[src/rtl/seq_det_pkg.sv]
// Shared encodings and helpers for the parametrised serial pattern detector.
package seq_det_pkg;

  typedef enum logic {
    ST_RUN    = 1'b0,
    ST_HALTED = 1'b1
  } state_t;

  localparam logic found    = 1'b1;
  localparam logic notfound = 1'b0;

  // Ceiling log2 for elaboration-time widths; valid for 1 <= value <= 2**30.
  function automatic int clog2(input int value);
    int r;
    r = 0;
    for (int i = 0; i < 31; i++) begin
      if ((1 << i) < value) r = i + 1;
    end
    return r;
  endfunction

endpackage

[src/rtl/seq_hist_shift.sv]
// History shift register of the last PAT_W-1 accepted bits plus a saturating fill count.
module seq_hist_shift
  import seq_det_pkg::*;
#(
  parameter int PAT_W  = 4,
  parameter int FILL_W = clog2(PAT_W) + 1
) (
  input  logic              clk,
  input  logic              reset,
  input  logic              shift,
  input  logic              flush,
  input  logic              din,
  output logic [PAT_W-2:0]  hist,
  output logic [FILL_W-1:0] fill
);

  localparam int HW = PAT_W - 1;
  localparam logic [FILL_W-1:0] FILL_FULL = FILL_W'(HW);

  logic [HW-1:0] hist_next;

  // A 1-bit history cannot be sliced below its MSB, so it just takes the new bit.
  generate
    if (HW == 1) begin : g_one
      assign hist_next = din;
    end else begin : g_many
      assign hist_next = {hist[HW-2:0], din};
    end
  endgenerate

  // flush wins over shift: clear and non-overlapping matches both restart history.
  always_ff @(posedge clk or negedge reset) begin
    if (!reset) begin
      hist <= '0;
      fill <= '0;
    end else if (flush) begin
      hist <= '0;
      fill <= '0;
    end else if (shift) begin
      hist <= hist_next;
      if (fill != FILL_FULL) fill <= fill + 1'b1;
    end
  end

endmodule

[src/rtl/seq_detector_param.sv]
// Parametrised MSB-first serial pattern detector with overlap/halt modes and a saturating match counter.
module seq_detector_param
  import seq_det_pkg::*;
#(
  parameter int             PAT_W   = 4,
  parameter logic [PAT_W-1:0] PATTERN = 4'b1001,
  parameter int             CNT_W   = 8
) (
  input  logic                    clk,
  input  logic                    reset,
  input  logic                    en,
  input  logic                    x,
  input  logic                    overlap,
  input  logic                    halt_on_match,
  input  logic                    clear,
  output logic                    y,
  output logic                    y_q,
  output logic [CNT_W-1:0]        match_count,
  output logic                    halted,
  output logic [clog2(PAT_W):0]   fill
);

  localparam int FILL_W = clog2(PAT_W) + 1;
  localparam logic [FILL_W-1:0] FILL_FULL = FILL_W'(PAT_W - 1);

  // en is a plain sample strobe, not a handshake: x is consumed on every cycle
  // with en=1 while running and not clearing; there is no back-pressure.
  state_t            state, state_next;
  logic [PAT_W-2:0]  hist;
  logic              m;
  logic              shift;
  logic              flush;

  seq_hist_shift #(
    .PAT_W  (PAT_W),
    .FILL_W (FILL_W)
  ) u_hist (
    .clk   (clk),
    .reset (reset),
    .shift (shift),
    .flush (flush),
    .din   (x),
    .hist  (hist),
    .fill  (fill)
  );

  always_ff @(posedge clk or negedge reset) begin
    if (!reset) state <= ST_RUN;
    else        state <= state_next;
  end

  always_comb begin
    state_next = state;
    if (clear)                    state_next = ST_RUN;
    else if (m && halt_on_match)  state_next = ST_HALTED;
  end

  always_comb begin
    m = notfound;
    if (en && (state == ST_RUN) && !clear && (fill == FILL_FULL) && ({hist, x} == PATTERN))
      m = found;
    y      = m;
    halted = (state == ST_HALTED);
  end

  // A non-overlapping match discards history instead of shifting the last bit in.
  assign flush = clear | (m & ~overlap);
  assign shift = en & (state == ST_RUN) & ~clear & ~(m & ~overlap);

  always_ff @(posedge clk or negedge reset) begin
    if (!reset) begin
      match_count <= '0;
      y_q         <= 1'b0;
    end else begin
      y_q <= m;
      if (clear)                        match_count <= '0;
      else if (m && (match_count != '1)) match_count <= match_count + 1'b1;
    end
  end

endmodule

[config.mk]
export PLATFORM = ihp-sg13g2
export DESIGN_NAME = seq_detector_param
export DESIGN_NICKNAME = d
export VERILOG_FILES = /design/src/rtl/seq_det_pkg.sv /design/src/rtl/seq_hist_shift.sv /design/src/rtl/seq_detector_param.sv
export SDC_FILE = /design/constraint.sdc
export NUM_CORES = 1
export LEC_CHECK = 0
export BUFFER_PORTS_ARGS = -buffer_cell sg13g2_buf_4
export CORE_AREA = 24 24 87 90
export DETAILED_ROUTE_END_ITERATION = 12
export DIE_AREA = 0 0 111 114
export PLACE_DENSITY = 0.64
export SYNTH_ARGS = -nofsm -noshare
export SYNTH_HDL_FRONTEND = slang
export SYNTH_SLANG_ARGS = --single-unit
[constraint.sdc]
create_clock -name clk -period 3.7 [get_ports clk]
set_clock_uncertainty 0.2 [all_clocks]
set_input_delay 1.11 -clock clk [delete_from_list [all_inputs] [get_ports clk]]
set_output_delay 1.11 -clock clk [all_outputs]
set_load 0.005 [all_outputs]
==> results by group, run 1 <==
Status
  – Status: finished clean

Synth
  – Post-Syn Instances: 89
  – Share of Yosys cell area claimed by the top area cell type: 50.3%
  – Syn Area/Cell: 17.5 sq um
  – #FFs+latches synth: 16
  – Ranking of synthesized cells by area: dfrbpq_1 (50%), mux2_1 (7.0%), a21oi_1 (5.8%)
  – Mapped Area: 0.00156 sq mm
  – Synth Net Count: 96
  – Sequential share of the synthesized area: 50.3%
  – Netlist cell types: 25
  – Synth area leader: dfrbpq_1
  – YS warnings: 1

Worst setup path
  – Critical Path Fanout Max: 6
  – Startpoint Class: input port
  – Critical path data required time: 2390 ps
  – Most frequent CP cell: buf_4
  – WP depth: 5
  – RR Startpoint: match_count[0]$_DFFE_PN0P_
  – R2R Setup Slk: 2350 ps
  – Crit end category: output pin
  – Path depth of the worst reg2reg path: 4
  – CP max-delay cell: or4_1
  – CP Data Arrival Time: 1760 ps
  – Setup CP Type: input port to output pin
  – Biggest cell delay along the critical path: 300 ps
  – Crit path buf inv count: 3
  – Worst-path cell chain: buf_4 -> nand2b_1 -> or4_1 -> inv_4 -> buf_4
  – RR Endpoint: match_count[5]$_DFFE_PN0P_
  – Largest delay share family, worst path: simple AND/OR/NAND/NOR gates

Timing
  – Fin Setup TNS: 0 ps
  – Transition time of the tightest slew-check pin: 228 ps
  – Max-fanout violation count: 0
  – Final WS setup: 627 ps
  – Slew HR: 90.9%
  – Fmax: 325 MHz
  – RSZ-0062 raised after global routing: false
  – Hold Vio Cnt, Final: 0
  – Slew Limit Fails: 0
  – Period utilization: 83.1%
  – Tmin final: 3070 ps
  – Setup-failing EPs final: 0

Global routing
  – Largest net degree at the start of global routing: 9
  – Gr usage total: 3.53%
  – First-pass GRT wire length: 4720 microns
  – Vias in the first global route: 771
  – Initial antenna violation count: 0
  – Grt ovf: 0

Drt
  – Detailed-route wire length per cell: 24.7 microns
  – Total length of routed wires: 2860 microns
  – Antenna Nets Post-Route: 0
  – Vias per inst: 6.03
  – DR WL Metal4: 39 microns
  – DRC viols: 0
  – Metal3 routed WL: 1330 microns
  – Initial DRC count: 45
  – Metal2 Wirelength: 1490 microns
  – Vias after detailed routing: 700
  – Pre-Repair DR Iteration Count: 3

Floorplanning
  – Chip Height: 114 microns
  – I/O Pins: 21
  – Initial Util: 40.9%
  – # rows: 16
  – Num tapcells: 0
  – Die ar.: 0.0127 sq mm
  – Core Area: 0.00380 sq mm
  – Die Width: 111 microns

Clocking
  – Clock Sinks: 16
  – Post-CTS Resized: 0
  – # hold bufs at CTS: 0
  – Post-CTS setup buffer count: 0
  – CTS tree: built
  – Clk buf depth: 2
  – Clk root buf: buf_2
  – Worst-path clk slew: 50 ps
  – H-tree depth: 2
  – Number of CTS-inserted buffers: 5
  – Worst skew pair latency: 190 ps

Final layout
  – Share of cells above drive strength 1: 25.9%
  – Area grow syn2layout: 21.4%
  – Commonest non-fill, non-tap cell in the layout: buf_4
  – Diode count: 0
  – Post-Route Utilization: 49.7%
  – Nets: 125
  – Most frequent cells in the layout: buf_4 (20), dfrbpq_1 (16), a21oi_1 (10)

Hold path
  – Worst hold path class: register to register
  – Min-delay src: u_hist.hist[2]$_DFFE_PN0P_
  – Depth of the worst hold-timing path: 2
  – Worst Hold End: u_hist.hist[2]$_DFFE_PN0P_

Pwr
  – Leak: 131 nW
  – Power per Cell Area: 169 mW/mm^2
  – Peak supply drop: 1.40 mV

Placed design
  – PortBufs: 20
  – Pre-CTS WS: 623 ps
  – Final GP Congestion: 0.489
  – DP Wirelength: 2220 microns

Job
  – Max Cap Violations: 0
## worst min-delay path, stage by stage (launching register included)
cell,delay [ps]
dfrbpq_1,180
nand2_1,40
a21oi_1,60
## cell type report
cell class,count,area [sq um]
Fill cell,215,1910
Timing Repair Buffer,24,319
Multi-Input combinational cell,65,704
Sequential cell,16,784
Clock buffer,5,45.4
Inverter,6,38.1
## Yosys cell counts
master    number
dfrbpq_1      16
a21oi_1       10
mux2_1         6
nand2_1        6
nor2b_1        6
inv_1          5
o21ai_1        5
nor2_1         4
nand2b_1       3
nand3b_1       3
or3_1          3
or4_1          3
and2_1         2
nand3_1        2
nand4_1        2
nor3_2         2
or2_1          2
xnor2_1        2
a21oi_2        1
and3_1         1
buf_1          1
buf_8          1
inv_4          1
nor2_2         1
nor3_1         1
## through the flow
stage	total power (W)	hold slack [ps]	instances	area, sq um
after floorplan	0.000248	77.9	89	1560
after global placement	0.000257	99.6	111	1850
after detailed placement	0.000257	102	111	1850
after CTS	0.000321	116	116	1890
after global routing	0.000332	141	116	1890
final	0.000319	109	116	1890
## registers in the layout (all words and copies together) (netlist names)
| register | flops |
|---|---|
| match_count | 8 |
| y_q | 1 |
| u_hist.fill | 3 |
| halted | 1 |
| u_hist.hist | 3 |
## report_power, final
group | internal (W) | switching [W] | total (W)
Clock | 0.0000267 | 0.0000390 | 0.0000658
Sequential | 0.000236 | 0.00000188 | 0.000238
Combinational | 0.00000811 | 0.00000791 | 0.0000160
Total | 0.000271 | 0.0000488 | 0.000319
## worst max-delay path by stage
stage	slack (ps)	endpoint	from
finish	630	y	en
CTS	630	y	en
global placement	640	y	en
global route	570	y	en
detailed placement	620	y	en
floorplan	790	y	clear
## metal layers
metal | up-vias | share of wire [%] | global-route usage [%]
Metal5 | - | 0 | 0
Metal4 | 0 | 1.4 | 0
Metal3 | 8 | 46 | 5.94
Metal2 | 316 | 52 | 8.52
Metal1 | 376 | - | -
## kinds of logic after synthesis
kind of cell | count (synthesis) | synth area share (%)
AOI/OAI and AO/OA | 16 | 9.67
xor gates and xnor gates | 2 | 1.86
buffers and inverters | 8 | 4.43
DFF | 16 | 50.3
muxes | 6 | 6.99
and+or+nand+nor | 41 | 26.7
(Power assumes the default switching activity.)
==> inputs of run 2 (changes only) <==
Settings changed: PLACE_DENSITY 0.64 to 0.67.
Clock period 3.7 ns to 2.6 ns, I/O delays scaled along.
==> run 2 against run 1 <==
  * Count of clock-buffer cells in the layout unchanged
  * Routed wire length down 2.0%
  * Sequential share of layout area down 0.16 points
  * Global-route usage down 0.074 points
  * Critical path type unchanged
  * Critical endpoint unchanged
  * Largest cell class unchanged
==> results by group, run 2 (synthesized netlist as in run 1, its figures left out) <==
Status
  – Status: finished clean

Floorplanning
  – Die ar.: 0.0127 sq mm (unchanged)
  – I/O Pins: 21 (unchanged)
  – Num tapcells: 0 (unchanged)
  – Chip Height: 114 microns (unchanged)
  – Die Width: 111 microns (unchanged)
  – Core Area: 0.00380 sq mm (unchanged)
  – # rows: 16 (unchanged)
  – Initial Util: 40.9% (unchanged)

Timing
  – Fin Setup TNS: 0 ps (unchanged)
  – Fmax: 414 MHz
  – Slew HR: 91.6% (+0.67 points)
  – Tmin final: 2420 ps
  – Period utilization: 92.9%
  – Final WS setup: 184 ps (-443 ps)
  – Transition time of the tightest slew-check pin: 212 ps (-16.7 ps)
  – Setup-failing EPs final: 0 (unchanged)
  – Hold Vio Cnt, Final: 0 (unchanged)
  – Slew Limit Fails: 0 (unchanged)
  – RSZ-0062 raised after global routing: false
  – Max-fanout violation count: 0 (unchanged)

Clocking
  – Post-CTS setup buffer count: 0 (unchanged)
  – H-tree depth: 2 (unchanged)
  – Post-CTS Resized: 0 (unchanged)
  – CTS tree: built
  – Worst skew pair latency: 180 ps (about the same)
  – Clk buf depth: 2 (unchanged)
  – # hold bufs at CTS: 0 (unchanged)
  – Clock Sinks: 16 (unchanged)
  – Number of CTS-inserted buffers: 5 (unchanged)
  – Worst-path clk slew: 50 ps (about the same)
  – Clk root buf: buf_2

Pwr
  – Switching Fraction: 14.5% (-0.73 points)
  – Register share of total power: 75.0% (+0.6 points)
  – Cell internal pwr: 0.000385 W (+42%)
  – Sw Pwr: 0.0000656 W (+34%)
  – Leak: 130 nW (-1.1%)
  – Clock Power Share: 19.9% (-0.7 points)
  – Power per Cell Area: 238 mW/mm^2 (+41%)
  – Peak supply drop: 1.19 mV (-15%)
  – Logic pwr share: 5.1% (about the same)

Final layout
  – Share of cells above drive strength 1: 25.6% (-0.22 points)
  – Nets: 126 (+0.80%)
  – Diode count: 0 (unchanged)
  – Most frequent cells in the layout: buf_4 (20), dfrbpq_1 (16), a21oi_1 (10)
  – Largest Register: match_count
  – Max reg flops: 8 (unchanged)
  – Area grow syn2layout: 21.9%
  – Commonest non-fill, non-tap cell in the layout: buf_4
  – Biggest regs: match_count x8, u_hist.fill x3, u_hist.hist x3

Global routing
  – Gr usage total: 3.46% (-0.074 points)
  – Initial antenna violation count: 0 (unchanged)
  – Vias in the first global route: 719 (-6.7%)
  – Grt ovf: 0 (unchanged)
  – First-pass GRT wire length: 4590 microns (-2.8%)
  – Largest net degree at the start of global routing: 9 (unchanged)

Worst setup path
  – Setup CP Type: input port to output pin
  – Critical path data required time: 1620 ps (-770 ps)
  – Critical Path Fanout Max: 6 (unchanged)
  – CP Data Arrival Time: 1440 ps (-320 ps)
  – Path depth of the worst reg2reg path: 4 (unchanged)
  – Startpoint Class: input port
  – Crit end category: output pin

Drt
  – Detailed-route wire length per cell: 24.0 microns (-2.8%)
  – Antenna Nets Post-Route: 0 (unchanged)
  – Vias per inst: 5.83 (-3.4%)
  – Vias after detailed routing: 682 (-2.6%)
  – DRC viols: 0 (unchanged)
  – DR WL Metal4: 31 microns (-21%)
  – Pre-Repair DR Iteration Count: 4 (+1)
  – Total length of routed wires: 2810 microns (-2.0%)
  – Metal3 routed WL: 1250 microns (-6.2%)
  – Initial DRC count: 66 (+47%)
  – Metal2 Wirelength: 1530 microns (+2.3%)

Hold path
  – Worst hold path class: register to register
  – Depth of the worst hold-timing path: 2 (unchanged)

Placed design
  – Pre-CTS WS: 174 ps (-450 ps)
  – PortBufs: 20 (unchanged)
  – Final GP Congestion: 0.496 (+1.5%)
  – DP Wirelength: 2250 microns (+1.4%)

Job
  – Max Cap Violations: 0 (unchanged)
-- run 2: metrics by stage --
| step | std cells | util, % | total power [W] | hold WS [ps] | instance area (sq um) |
|---|---|---|---|---|---|
| after floorplan | 89 | - | 0.000353 | 77.9 | 1560 |
| after CTS | 117 | 49.9 | 0.000455 | 114 | 1900 |
| final | 117 | 49.9 | 0.000451 | 109 | 1900 |
| after global placement | 112 | 48.7 | 0.000366 | 97.4 | 1850 |
| after global routing | 117 | 49.9 | 0.000468 | 128 | 1900 |
| after detailed placement | 112 | 48.7 | 0.000366 | 99.1 | 1850 |
-- run 2: path summary, 6_finish.rpt --
path | from | end | slack (ps)
worst max-delay path | x | y | 180
worst min register to register | u_hist.hist[2]$_DFFE_PN0P_ | u_hist.hist[2]$_DFFE_PN0P_ | 110
min in group asynchronous | reset | u_hist.hist[2]$_DFFE_PN0P_ | 590
max in group asynchronous | reset | match_count[0]$_DFFE_PN0P_ | 1360
worst min-delay path | u_hist.hist[2]$_DFFE_PN0P_ | u_hist.hist[2]$_DFFE_PN0P_ | 110
worst max register to register | match_count[0]$_DFFE_PN0P_ | match_count[5]$_DFFE_PN0P_ | 1260
-- run 2: final cells by class --
class / count / area (sq um)
clock buffer: 5 / 45.4
fill: 221 / 1910
inverter: 6 / 38.1
multi-input combinational: 65 / 704
sequential: 16 / 784
timing repair buffer: 25 / 327
-- run 2: metal layers --
metal   share of wire, %  GRT usage (%)
Metal5                 0              0
Metal2                54           8.95
Metal4               1.1              0
Metal3                44           5.37
-- run 2: worst max-delay path: stages --
cell and delay (ps):
buf_4 70, nand3b_1 130, or4_1 310, inv_4 60
buf_4 90
-- run 2: power by group through the flow --
stage          clock [W]  sequential [W]  combinational (W)
5_1_grt         0.000104        0.000338          0.0000261
6_report       0.0000898        0.000338          0.0000231
3_3_place_gp           0        0.000343          0.0000232
3_5_place_dp           0        0.000343          0.0000234
4_1_cts        0.0000939        0.000338          0.0000235
2_1_floorplan          0        0.000343          0.0000106
